==> src/rtl/vai_pkg.sv <==
// Shared definitions for the VAI byte-stream register protocol: command codes,
// header field layout and the request-master state encoding.
package vai_pkg;

  localparam logic [3:0] CMD_READ  = 4'h0;
  localparam logic [3:0] CMD_WRITE = 4'h1;

  localparam int HDR_ADDR_MSB = 7;
  localparam int HDR_ADDR_LSB = 4;
  localparam int HDR_CMD_MSB  = 3;
  localparam int HDR_CMD_LSB  = 0;

  typedef enum logic [2:0] {
    ST_IDLE    = 3'd0,
    ST_TX_HDR  = 3'd1,
    ST_TX_DATA = 3'd2,
    ST_RX_HDR  = 3'd3,
    ST_RX_DATA = 3'd4,
    ST_RX_STOP = 3'd5,
    ST_RESP    = 3'd6
  } state_t;

  function automatic logic [7:0] make_hdr(input logic [3:0] addr, input logic [3:0] cmd);
    logic [7:0] h;
    h = '0;
    h[HDR_ADDR_MSB:HDR_ADDR_LSB] = addr;
    h[HDR_CMD_MSB:HDR_CMD_LSB]   = cmd;
    return h;
  endfunction

endpackage

==> src/rtl/vai_master.sv <==
// VAI request master: turns one register read/write into a request frame and
// folds the response frame into one result. Optional watchdog: VAI_MASTER_TIMEOUT_EN.
module vai_master
  import vai_pkg::*;
#(
  parameter int TimeoutCycles = 64
) (
  input  logic       Clk_i,
  input  logic       Reset_n_i,
  input  logic       ReqValid_i,
  output logic       ReqAccept_o,
  input  logic       ReqWrite_i,
  input  logic [3:0] ReqAddr_i,
  input  logic [7:0] ReqData_i,
  output logic       RspValid_o,
  input  logic       RspAccept_i,
  output logic [7:0] RspData_o,
  output logic       RspError_o,
  output logic       RspProtoErr_o,
  output logic [7:0] Dout_o,
  output logic       DoutValid_o,
  output logic       DoutStart_o,
  output logic       DoutStop_o,
  input  logic       DoutAccept_i,
  input  logic [7:0] Din_i,
  input  logic       DinValid_i,
  input  logic       DinStart_i,
  input  logic       DinStop_i,
  output logic       DinAccept_o
);

  state_t     state, state_nxt;
  logic       req_write;
  logic [3:0] req_addr;
  logic [7:0] req_data;
  logic [7:0] rx_data;
  logic [7:0] rsp_data;
  logic       rsp_err;
  logic       rsp_proto;

  logic [7:0] hdr;
  logic       in_rx;
  logic       hdr_bad, data_bad, stop_bad;
  logic       rx_fail, stop_ok, req_take;
  logic       timeout;

  assign hdr      = make_hdr(req_addr, req_write ? CMD_WRITE : CMD_READ);
  assign in_rx    = (state == ST_RX_HDR) || (state == ST_RX_DATA) || (state == ST_RX_STOP);
  assign hdr_bad  = !DinStart_i || (Din_i != hdr);
  assign data_bad = DinStart_i || DinStop_i;
  assign stop_bad = !DinStop_i || (Din_i[7:1] != 7'd0);
  assign req_take = (state == ST_IDLE) && ReqValid_i;
  assign stop_ok  = (state == ST_RX_STOP) && DinValid_i && !stop_bad;

  assign rx_fail = ((state == ST_RX_HDR)  && DinValid_i && hdr_bad)
                || ((state == ST_RX_DATA) && DinValid_i && data_bad)
                || ((state == ST_RX_STOP) && DinValid_i && stop_bad)
                || (in_rx && !DinValid_i && timeout);

`ifdef VAI_MASTER_TIMEOUT_EN
  localparam int Limit = (TimeoutCycles < 1) ? 1 : TimeoutCycles;
  localparam int CntW  = $clog2(Limit + 1);

  logic [CntW-1:0] to_cnt;

  // Counts idle response cycles; any consumed beat restarts the window.
  always_ff @(posedge Clk_i or negedge Reset_n_i) begin
    if (!Reset_n_i) begin
      to_cnt <= '0;
    end else if (!in_rx || DinValid_i) begin
      to_cnt <= '0;
    end else begin
      to_cnt <= to_cnt + 1'b1;
    end
  end

  assign timeout = in_rx && (to_cnt == CntW'(Limit - 1));
`else
  // Watchdog compiled out: the master waits for the response indefinitely.
  assign timeout = 1'b0 & (TimeoutCycles != 0);
`endif

  always_ff @(posedge Clk_i or negedge Reset_n_i) begin
    if (!Reset_n_i) begin
      state <= ST_IDLE;
    end else begin
      state <= state_nxt;
    end
  end

  always_comb begin
    state_nxt = state;
    unique case (state)
      ST_IDLE:    if (ReqValid_i) state_nxt = ST_TX_HDR;
      ST_TX_HDR:  if (DoutAccept_i) state_nxt = req_write ? ST_TX_DATA : ST_RX_HDR;
      ST_TX_DATA: if (DoutAccept_i) state_nxt = ST_RX_HDR;
      ST_RX_HDR: begin
        if (rx_fail)         state_nxt = ST_RESP;
        else if (DinValid_i) state_nxt = req_write ? ST_RX_STOP : ST_RX_DATA;
      end
      ST_RX_DATA: begin
        if (rx_fail)         state_nxt = ST_RESP;
        else if (DinValid_i) state_nxt = ST_RX_STOP;
      end
      ST_RX_STOP: if (rx_fail || DinValid_i) state_nxt = ST_RESP;
      ST_RESP:    if (RspAccept_i) state_nxt = ST_IDLE;
      default:    state_nxt = ST_IDLE;
    endcase
  end

  // Request fields only matter outside IDLE, so they are captured without reset.
  always_ff @(posedge Clk_i) begin
    if (req_take) begin
      req_write <= ReqWrite_i;
      req_addr  <= ReqAddr_i;
      req_data  <= ReqData_i;
    end
  end

  always_ff @(posedge Clk_i) begin
    if (req_take) begin
      rx_data <= 8'h00;
    end else if ((state == ST_RX_DATA) && DinValid_i && !data_bad) begin
      rx_data <= Din_i;
    end
  end

  // Result is cleared at request time so writes and failed frames report 0x00.
  always_ff @(posedge Clk_i or negedge Reset_n_i) begin
    if (!Reset_n_i) begin
      rsp_data  <= 8'h00;
      rsp_err   <= 1'b0;
      rsp_proto <= 1'b0;
    end else if (req_take) begin
      rsp_data  <= 8'h00;
      rsp_err   <= 1'b0;
      rsp_proto <= 1'b0;
    end else if (rx_fail) begin
      rsp_proto <= 1'b1;
    end else if (stop_ok) begin
      rsp_data <= rx_data;
      rsp_err  <= Din_i[0];
    end
  end

  always_comb begin
    ReqAccept_o = 1'b0;
    DoutValid_o = 1'b0;
    DoutStart_o = 1'b0;
    DoutStop_o  = 1'b0;
    Dout_o      = 8'h00;
    DinAccept_o = 1'b0;
    RspValid_o  = 1'b0;
    unique case (state)
      ST_IDLE: ReqAccept_o = 1'b1;
      ST_TX_HDR: begin
        DoutValid_o = 1'b1;
        DoutStart_o = 1'b1;
        DoutStop_o  = !req_write;
        Dout_o      = hdr;
      end
      ST_TX_DATA: begin
        DoutValid_o = 1'b1;
        DoutStop_o  = 1'b1;
        Dout_o      = req_data;
      end
      ST_RX_HDR, ST_RX_DATA, ST_RX_STOP: DinAccept_o = 1'b1;
      ST_RESP: RspValid_o = 1'b1;
      default: ;
    endcase
  end

  assign RspData_o     = rsp_data;
  assign RspError_o    = rsp_err;
  assign RspProtoErr_o = rsp_proto;

endmodule

==> config.mk <==
export PLATFORM = ihp-sg13g2
export DESIGN_NAME = vai_master
export DESIGN_NICKNAME = d
export VERILOG_FILES = /design/src/rtl/vai_pkg.sv /design/src/rtl/vai_master.sv
export SDC_FILE = /design/constraint.sdc
export NUM_CORES = 1
export LEC_CHECK = 0
export ABC_AREA = 1
export BUFFER_PORTS_ARGS = -buffer_cell sg13g2_buf_2
export CORE_MARGIN = 25
export CORE_UTILIZATION = 45
export CTS_BUF_LIST = sg13g2_buf_2
export DETAILED_ROUTE_END_ITERATION = 10
export PLACE_DENSITY = 0.71
export SYNTH_ARGS = -nofsm -noshare
export SYNTH_HDL_FRONTEND = slang
export SYNTH_SLANG_ARGS = --single-unit
==> constraint.sdc <==
create_clock -name Clk_i -period 1.15 [get_ports Clk_i]
set_clock_uncertainty 0.15 [all_clocks]
set_input_delay 0.23 -clock Clk_i [delete_from_list [all_inputs] [get_ports Clk_i]]
set_output_delay 0.23 -clock Clk_i [all_outputs]
set_load 0.005 [all_outputs]
==> results of run 1 <==
[synth_stat cells, types with 3 or more instances]
cell type / number / share of area [%]
inv_1: 23 / 4.1
mux2_1: 8 / 4.7
nor3_1: 5 / 1.5
a21oi_1: 15 / 4.4
nor2_2: 4 / 1.4
nand3_1: 3 / 0.88
inv_2: 3 / 0.71
nand2_2: 4 / 1.4
o21ai_1: 30 / 8.8
dfrbpq_1: 34 / 54
nor2_1: 10 / 2.4
nand2_1: 29 / 6.8
nor2b_1: 6 / 1.8
[repair_timing]
item	4_1_cts	5_1_grt
hold buffers	3	8
setup buffers	10	7
pin swaps	7	8
resized for setup	15	13
setup endpoints to repair	20	48
hold endpoints to repair	3	8
[area by class of cell]
cell class              instances  area [um^2]  share of cell area [%]
clock buffers                   9        81.65                   1.837
flip-flops and latches         34         1671                   37.61
multi-input cells             124         1223                   27.52
inverters                      28        176.0                   3.961
repair buffers                106         1107                   24.91
clock inverters                 6        32.66                  0.7350
tie cells                      21        152.4                   3.430
[power by group through the flow]
stage | sequential [mW] | combinational, mW | clock (mW)
6_report | 2.31 | 1.52 | 0.426
5_1_grt | 2.34 | 1.67 | 0.510
4_1_cts | 2.31 | 1.36 | 0.445
3_5_place_dp | 2.33 | 1.21 | 0
3_3_place_gp | 2.32 | 1.19 | 0
2_1_floorplan | 2.30 | 0.759 | 0
[state kept, by name (all words and copies together), names as in the netlist]
| signal | cells |
|---|---|
| RspData_o | 8 |
| state | 3 |
| req_addr | 4 |
| req_data | 8 |
| RspProtoErr_o | 1 |
| rx_data | 8 |
| RspError_o | 1 |
| req_write | 1 |
[critical path: stages (launching register included)]
cell,delay [ns]
dfrbpq_2,0.21
buf_8,0.08
nor3_2,0.09
buf_8,0.12
nand2_2,0.04
o21ai_1,0.05
buf_2,0.11
[worst paths after layout]
path,startpoint,end,cells after the start
min in group asynchronous,Reset_n_i,state[0],1
worst min register to register,RspData_o[2],RspData_o[2],2
worst max-delay path,state[0],Dout_o[7],6
worst max register to register,state[0],state[0],6
max in group asynchronous,Reset_n_i,RspData_o[1],2
worst min-delay path,ReqData_i[5],req_data[5],2
[routing by layer]
metal / share of wire, % / global-route usage [%]
Metal3: 40 / 7.551
Metal2: 58 / 13.00
Metal5: 0 / 0
Metal4: 1.9 / 0
[kinds of logic after synthesis]
| kind of cell | count (synthesis) | synth area share (%) |
|---|---|---|
| compound gates | 45 | 13.23 |
| flops | 34 | 53.97 |
| simple gates | 69 | 19.46 |
| xor+xnor | 2 | 0.9406 |
| mux | 8 | 4.703 |
| other cells | 1 | 0.2352 |
| buf+inv | 32 | 7.466 |
[per-stage QoR]
step,instance area (um^2),TNS (ns)
final,4443,-2.964
after detailed placement,3906,-1.217
after CTS,4206,-2.272
after floorplan,3231,0
after global placement,3906,-1.042
after global routing,4443,-7.386
==> results.md, run 1 <==
Power and ir drop:
- Power spread over the standard cell area amounts to 957.8 nW/um^2.
- The leakage dissipation is 158.0 nW.
- IR analysis of the VDD net gives a maximum drop of between 0.01 and 0.015 V.
- The total internal power is around 3.1 mW.
- The proportion of total power due to net switching is 26.63%.
- In this run, flip-flops and latches consume a little over half of the power.
- The fraction of power consumed by the clock network is 10.0%.
- In this run the power spent charging and discharging nets is 1.133 mW.
- Of the total power, combinational logic draws between 30% and 40%.
- The sum of internal, switching and leakage power is 4.256 mW.

Global routing:
- The maximum number of pins on one net before global-route repair is 9.
- The total congestion overflow is 0.
- The initial antenna violation count is 0.
- For this run, the total global-route usage over all layers was measured as about 5%.
- The via count of the first global-routing pass came to 1,518.
- The first global-routing pass estimated roughly 9600 um of wire.

Clocking:
- The CTS buffer count is 9.
- Clock latency on the worst-skew pair, taken at its later pin, is between 0.2 and 0.25 ns.
- The H-tree depth is 3.
- The TritonCTS clock tree is done.
- The longest clock path from root to sink contains 2 buffers.
- Clock tree synthesis selected as its root buffer the cell buf_2.
- For this design, the sink count on the clock tree is 34.
- The post-CTS clock slew at the launch and capture registers of the worst setup and hold paths is about 0.060 ns.

STA:
- After layout, the worst path uses 115.2% of the clock period.
- For the pin with the worst max-slew slack, the measured transition is 0.1552 ns.
- The count of final max-slew check failures was 0.
- The smallest clock period supported by the final layout is computed as around 1.3 ns.
- Setup violations remaining at the end of the flow were counted as 43.
- The final worst-path setup slack is -0.1747 ns.
- The fmax is 0.7549 GHz.
- Setup repair after global routing could not meet its margin everywhere.
- The final worst hold slack is 0.03147 ns.
- The number of max-fanout violations in the final report was 0.
- The worst max-slew margin expressed relative to the limit is 93.81%.
- The final-report hold violation count was 0.

Synth:
- Synthesis instantiated 26 different standard cells from the library.
- The number of warning messages in the yosys log is 1.
- After synthesis, the mean cell area works out to 16.16 um^2.
- The post-synthesis instance area is 3086 um^2.
- The most common flop cell mapped by yosys is dfrbpq_1.
- The synthesized design contains 34 register bits.
- The share of synthesized area occupied by flip-flops and latches is 53.97%.
- Counting every instance in the synthesized netlist gives between 150 and 200.

Finish:
- The diode insertion count for antenna repair is 0.
- The filler cells instantiated in the layout total ~340.
- The utilization after layout is between 60% and 70%.
- In the layout the commonest cells are 69 x buf_2, 31 x dfrbpq_1, 30 x o21ai_1.
- The library cell used most frequently in the layout, excluding fill and tap cells, is buf_2.
- Cells with a size suffix above 1 make up 32.62% of the layout.
- At the end of the flow, the number of nets in the layout was 353.
- Relative to the synthesized area, the layout overhead comes to 43.97%.
- The non-filler instance count after layout is roughly 330.

Critical path:
- The endpoint class of the critical path is an output pin.
- STA puts the critical path data required time at a little under 0.8 ns.
- In this run the worst path has a maximum fanout of 6.
- The worst-case register-to-register setup slack is -0.12 ns.
- The element type at the critical path start is a flip-flop.
- The kind of critical path is reg -> out.
- The critical path arrival is 0.94 ns.

Placement:
- The placement-stage worst setup slack is -0.1090 ns.
- Input and output buffers added on the ports amount to 52.
- The congestion estimate from routability-driven global placement came to 0.4969.
- Once detailed placement completed, the half-perimeter wirelength came to between 5000 and 6000 um.
- Counting tap cells, the placed design contains a total of 287 instances.

Floorplanning:
- In this run the vertical extent of the chip is 132.8 um.
- The overall die area is 17,640 um^2.
- The effective utilization at floorplan is 47.37%.
- The die is 132.8 um wide.
- The tap cell instance count is 0.
- During I/O placement, the number of pins put on the boundary was 53.
- The floorplan has 21 rows.
- In this run the standard cell core region covers ~6500 um^2.

Status:
- The run finished, with violations left.
- The final reports fail on negative setup slack.

Routing:
- The routed design uses approximately 130 um of Metal4 wire.
- Wires add up to between 6000 and 7000 um.
- The detailed router's first-iteration violation count is 98.
- The routed design uses approximately 2600 um of Metal3 wire.
- The first detailed-routing pass ran for 4 iterations.
- After detailed routing, the number of remaining DRC violations is 0.
- The routed layout has approximately 1,600 vias.
- The average detailed-routed wire length per instance is 19.86 um.
- The antenna violation net count after detailed routing is 0.
- The Metal2 routed wirelength after detailed routing is 3786 um.
- The detailed-route vias per instance is 4.750.

Worst hold path:
- The min-delay analysis places its worst path in the category in -> reg.

Run:
- The number of violations of the max-capacitance limit is 0.
No activity file was read; power rests on OpenSTA's default activity.
==> inputs of run 2 (changes only) <==
- BUFFER_PORTS_ARGS: -buffer_cell sg13g2_buf_2 -> -buffer_cell sg13g2_buf_4
==> run 2 against run 1 <==
The run still ends with negative setup slack unresolved; via count is 2.6% higher; count of clock-buffer cells in the layout stayed put; worst hold slack worse by 0.0015 ns; total power is 7.3% higher; register-to-register slack worse by 0.03 ns; routed wire length is 1.2% higher; global-route usage is 0.13 points higher; sequential share of layout area is 2.9 points lower; maximum frequency is 1.3% lower; die area stayed put; clock power is 3% higher; critical path type unchanged; largest power group unchanged.
==> results.md, run 2 (same netlist as run 1, synthesis figures left out) <==
Routing:
- The Metal4 wirelength from detailed routing is 157 um.
- The average detailed-routed wire length per instance is 19.67 um.
- The post-detailed-route DRC marker count is 0.
- The routed design has 6588 um of wire.
- The Metal2 routed wirelength after detailed routing is 3757 um.
- The pre-antenna-repair detailed-routing pass consisted of 4 iterations.
- The routed layout has ~1,600 vias.
- The detailed router's first-iteration violation count is 70.
- The antenna violation net count after detailed routing is 0.
- The Metal3 wire length is approximately 2700 um.
- The detailed-route vias per instance is 4.770.

Clocking:
- At the later pin of the worst-skew pair, clock insertion delay measures between 0.2 and 0.25 ns.
- The post-CTS clock slew at the launch and capture registers of the worst setup and hold paths is roughly 0.050 ns.
- The tree built by TritonCTS fans out to 34 sinks.
- The tree is rooted in a buf_2.
- TritonCTS built the clock tree.
- The longest clock path from root to sink contains 2 buffers.
- In this run, CTS created clock tree buffers numbering 9.
- The H-tree was split into 3 levels.

Worst hold path:
- The worst hold path terminates at req_data[3].
- In this run the worst hold path is classified as in -> reg.
- The origin of the worst min-delay path is ReqData_i[3].
- The worst hold path was traced through 2 stages.

Critical path:
- For the worst flop-to-flop path, the logic depth is 10.
- The worst-case register-to-register setup slack is -0.15 ns.
- In this run the worst path has a maximum fanout of 6.
- In this run the worst setup path begins at state[1].
- Data on the critical path is required at its endpoint by 0.77 ns.
- The signal on the critical path passes through inv_4, nor3_2, buf_8, inv_8, o21ai_1, buf_4.
- The worst setup path is captured at an output pin.
- Together, buffers and inverters on the worst path number 4.
- The destination of the worst register-to-register timing path is RspData_o[4].
- For this design, the slowest cell found on the critical path is dfrbpq_2.
- For this run, the slowest stage of the critical path takes 0.22 ns.
- The setup path with the least slack is of type reg -> out.
- Data on the critical path arrives at its endpoint at 0.96 ns.
- Among cell families on the critical path, the largest total delay comes from buffers and inverters.
- The element type at the critical path start is a flip-flop.
- The startpoint identified for the worst register-to-register timing path is state[0].

Floorplanning:
- The overall die area is 17,640 um^2.
- The floorplan die width is 132.8 um.
- The effective utilization at floorplan is 47.37%.
- The height of the die is 132.8 um.
- In this run the standard cell core region covers 6516 um^2.
- The design received a total of 0 well taps at floorplan.
- The number of cell rows is 21.
- The I/O pin count is 53.

STA:
- The final-report hold violation count is 0.
- The count of final max-slew check failures was 0.
- The shortest period the worst path allows is approximately 1.3 ns.
- The number of max-fanout violations in the final report came to 0.
- The actual transition at the worst max-transition pin is 0.1694 ns.
- In the finished design, the share of the clock period the worst path needs comes to 116.7%.
- Setup repair after global routing could not meet its margin everywhere.
- In this run the tightest slew margin relative to its limit is 93.24%.
- Setup violations remaining at the end of the flow were counted as 47.
- The setup TNS after final layout is -4.993 ns.
- Static timing analysis puts the maximum clock frequency at between 0.7 and 0.8 GHz.
- The final worst-path setup slack is -0.1918 ns.

Finish:
- The final standard cell area without fillers is slightly below 5000 um^2.
- The signed area change from the synthesized netlist to the final layout is 56.08%.
- 0 antenna diodes ended up in the layout.
- The most common cell after layout, fill and taps aside is buf_4.
- Of the cells placed in the final design, the portion with a size suffix greater than 1 is 33.73%.
- The non-filler instance count after layout is about 340.
- The number of nets at the end of the flow is 360.
- Leaving out fill and tap cells, the most frequent cells in the layout are 49 x buf_4, 33 x buf_1, 31 x dfrbpq_1.
- Fill cells in the final layout number approximately 300.
- For this run, the share of the core covered by cells in the final layout is 73.93%.

Global routing:
- The via count of the first global-routing pass came to 1,590.
- For this run, the total global-route usage over all layers was measured as 5.113%.
- The first-pass GRT wire length is 9842 um.
- The maximum number of pins on one net before global-route repair is 9.
- The total overflow left after global routing is 0.
- The initial antenna violation count is 0.

Status:
- The final reports fail on negative setup slack.
- The run finished, with violations left.

Placement:
- The routability congestion estimate from global placement is between 0.5 and 0.6.
- The placed instances occupy a cell area of 4177 um^2.
- The final HPWL from detailed placement is 5008 um.
- Once placement completed, the tool counted placed cells totaling 287.
- The quantity of I/O buffers inserted on ports is 52.
- OpenSTA, run right after detailed placement, puts the worst setup slack at -0.1026 ns.

Power and ir drop:
- The leakage dissipation is ~150 nW.
- The total power divided by cell area is 948.2 nW/um^2.
- The worst-case IR drop observed on VDD is 0.008088 V.

Run:
- The number of violations of the max-capacitance limit is 0.
-- run 2: cell count changes in the layout (fill, tap and decap cells not counted), sizes merged --
| cell | change |
|---|---|
| dlygate4sd3 | -3 |
| buf | +10 |
-- run 2: worst max path at each step --
stage | end | slack, ns | depth (start not counted)
6_report | DoutStop_o | -0.19 | 6
5_1_grt | DoutStop_o | -0.27 | 6
4_1_cts | DoutStop_o | -0.17 | 6
3_5_place_dp | RspProtoErr_o | -0.10 | 10
3_3_place_gp | RspData_o[6] | -0.09 | 9
2_1_floorplan | state[1] | 0.11 | 7
-- run 2: repair_timing --
action	in CTS	in global routing
hold buffers	5	3
pin swaps	7	12
setup buffers	15	11
gates resized for setup	23	18
hold endpoints to repair	5	3
setup endpoints to repair	25	45
-- run 2: per-layer routing --
metal	GRT usage, %	share of wire (%)
Metal4	0	2.4
Metal3	7.934	41
Metal5	0	0
Metal2	13.11	57
-- run 2: layout make-up --
class | instances | area (um^2) | share of cell area [%]
Timing Repair Buffer | 113 | 1464 | 30.40
Clock buffer | 9 | 81.65 | 1.695
Clock inverter | 6 | 32.66 | 0.6780
Sequential cell | 34 | 1671 | 34.69
Multi-Input combinational cell | 124 | 1230 | 25.54
Inverter | 28 | 185.1 | 3.842
Tie cell | 21 | 152.4 | 3.164
-- run 2: where the power goes --
part	switching, mW	internal [mW]	total (mW)
Combinational	0.800	1.03	1.83
Sequential	0.133	2.17	2.30
Clock	0.268	0.169	0.438
Total	1.20	3.37	4.57
-- run 2: through the flow --
| step | total power, mW | hold slack [ns] |
|---|---|---|
| global route | 4.829 | 0.001487 |
| CTS | 4.364 | 0.01104 |
| finish | 4.568 | 0.03000 |
| floorplan | 3.056 | 0.1206 |
| detailed placement | 3.650 | 0.1329 |
| global placement | 3.624 | 0.1314 |
==> inputs of run 3 (changes only) <==
- CORE_ASPECT_RATIO: not set -> 0.75
==> run 3 against run 2 <==
The flow still finishes with violations (negative setup slack); cell count is 1.5% higher; worst setup slack worse by 0.043 ns; maximum frequency is 3.1% lower; clock power hardly changed; routed wire length is 9.4% higher; cell area is 2.7% higher; worst hold slack worse by 0.0025 ns; sequential cell count stayed put; non-clock buffer count is 5 higher; register-to-register slack hardly changed; critical path depth stayed put; first-iteration DRC count is 4.3% higher; critical endpoint is now Dout_o[6].
==> results.md, run 3 (same netlist as run 1, synthesis figures left out) <==
Clocking:
- The buffer cell driving the clock tree root is buf_2.
- The H-tree depth is 3.
- The clock network latency to the later pin of the worst-skew pair is 0.25 ns.
- Clock-pin slew was measured on the worst setup and hold paths at 0.06 ns.
- TritonCTS created 9 clock buffers.
- The TritonCTS clock tree is done.
- The number of sinks handled by clock tree synthesis is 34.
- The number of buffers on the longest clock path is 2.

Finish:
- Registers take 1671 um^2.
- The number of nets at the end of the flow is approximately 370.
- Compared with the post-synthesis result, the final layout area differs by 60.38%.
- Fill cells in the final layout number approximately 290.
- Leaving out fill and tap cells, the most frequent cells in the layout are 53 x buf_4, 34 x buf_1, 31 x dfrbpq_1.
- The utilization after layout is 76.54%.
- The repair_antennas step left the layout with diodes totalling 0.
- The library cell used most frequently in the layout, excluding fill and tap cells, is buf_4.
- In the final layout, the share of cells above drive strength 1 is 35.59%.
- In the final layout, the multi-input gates occupy 1257 um^2.

Critical path:
- The element type at the critical path start is a flip-flop.
- For the worst setup path, the data arrival time is 1.00 ns.
- In this run the worst path has a maximum fanout of 6.
- The endpoint class of the critical path is an output pin.
- The critical path is of the reg -> out type.
- At the worst endpoint, the required time is 0.77 ns.

Floorplanning:
- Across the placement rows, the number of tap cells is 0.
- The floorplan die width is ~150 um.
- The I/O pin count is 53.
- The height of the die is 121.7 um.
- The overall die area is 17,730 um^2.
- For this configuration, the core starts out at a cell density of a little under half.
- The number of cell rows is 18.
- The standard cell core area is 6467 um^2.

Worst hold path:
- The worst min-delay path category is in -> reg.

Routing:
- After detailed routing, the total wire length is 7205 um.
- Once detail routing completed, the nets flagged for antenna violations numbered 0.
- The detailed-route vias per instance is between 4 and 5.
- Detailed routing inserted a total of 1,628 vias.
- The detailed router finished its first iteration with 73 violations.
- Dividing the detail-routed wire length by the instance count gives between 20 and 25 um.
- The post-detailed-route DRC marker count is 0.
- The first-pass iteration count of the detailed router is 4.

Status:
- The checks that failed: negative setup slack.
- The run finished, with violations left.

STA:
- Setup violations remaining at the end of the flow were counted as 45.
- In this run the tightest slew margin relative to its limit is 93.53%.
- The final-report hold violation count is 0.
- Setup repair after global routing could not meet its margin everywhere.
- The shortest period the worst path allows is 1.384 ns.
- The count of final max-slew check failures came to 0.
- The number of max-fanout violations in the final report came to 0.
- For the pin with the worst max-slew slack, the measured transition is 0.1623 ns.
- The final worst hold slack is 0.02750 ns.
- For this run, the top clock speed supported by timing is 0.7224 GHz.
- The post-route fraction of the period consumed by the critical path is 120.4%.
- After layout, the worst setup slack is -0.2343 ns.

Global routing:
- The initial antenna violation count is 0.
- Global routing used about 5.5% of the available tracks.
- The via count of the first global-routing pass came to 1,683.
- Entering global routing, the biggest net connects 9 pins.
- The first-pass GRT wire length is 10,520 um.
- The total congestion overflow is 0.

Power and ir drop:
- The leakage dissipation is 138.9 nW.
- The peak supply drop is around 0.016 V.
- Dividing total power by cell area gives a power density of 941.0 nW/um^2.

Placement:
- The final HPWL from detailed placement is around 5400 um.
- The routability congestion estimate from global placement is 0.5138.
- The quantity of I/O buffers inserted on ports is between 50 and 60.

Run:
- The number of violations of the max-capacitance limit is 0.
-- run 3: final timing paths --
path | startpoint | endpoint | slack [ns] | cells after the start
min | ReqData_i[3] | req_data[3] | 0.03 | 2
max in group asynchronous | Reset_n_i | RspData_o[3] | 0.62 | 2
max reg2reg | state[2] | state[0] | -0.16 | 9
min in group asynchronous | Reset_n_i | RspData_o[1] | 0.04 | 1
max | state[0] | Dout_o[6] | -0.23 | 6
min reg2reg | RspData_o[0] | RspData_o[0] | 0.14 | 2
-- run 3: routing by layer --
| layer | wire [um] | global-route usage, % |
|---|---|---|
| Metal5 | 0 | 0 |
| Metal2 | 4004 | 13.55 |
| Metal3 | 3096 | 8.939 |
| Metal4 | 103 | 0 |
-- run 3: where the power goes --
part | switching (mW) | internal, mW | total [mW]
Combinational | 0.841 | 1.07 | 1.92
Clock | 0.271 | 0.169 | 0.440
Sequential | 0.136 | 2.17 | 2.30
Total | 1.25 | 3.41 | 4.66
-- run 3: timing repair --
action,4_1_cts,5_1_grt
pin swaps,8,15
setup buffers,10,16
endpoints found under the hold margin,4,8
endpoints found under the setup margin,22,44
hold buffers,4,8
gates resized for setup,15,27
-- run 3: stage by stage --
stage	setup WS (ns)	instances	setup TNS (ns)	total power, mW	cell area, um^2
2_1_floorplan	0.1132	211	0	3.056	3231
3_3_place_gp	-0.06558	289	-0.4887	3.699	4233
3_5_place_dp	-0.08593	289	-0.5927	3.728	4233
4_1_cts	-0.2100	318	-2.333	4.386	4563
5_1_grt	-0.3133	340	-8.407	4.931	4950
6_report	-0.2343	340	-5.057	4.658	4950
-- run 3: critical path: stages, from the launching register on --
cell and delay [ns]:
dfrbpq_2 0.21, buf_8 0.08, nor3_2 0.12, buf_8 0.12
nand2_1 0.05, o21ai_1 0.05, buf_4 0.13
-- run 3: area by class of cell --
cell class / instances / area share [%]
multi-input cells: 124 / 25.40
repair buffers: 118 / 31.78
clock inverters: 6 / 0.6598
clock buffers: 9 / 1.650
inverters: 28 / 3.666
flip-flops and latches: 34 / 33.76
tie cells: 21 / 3.079
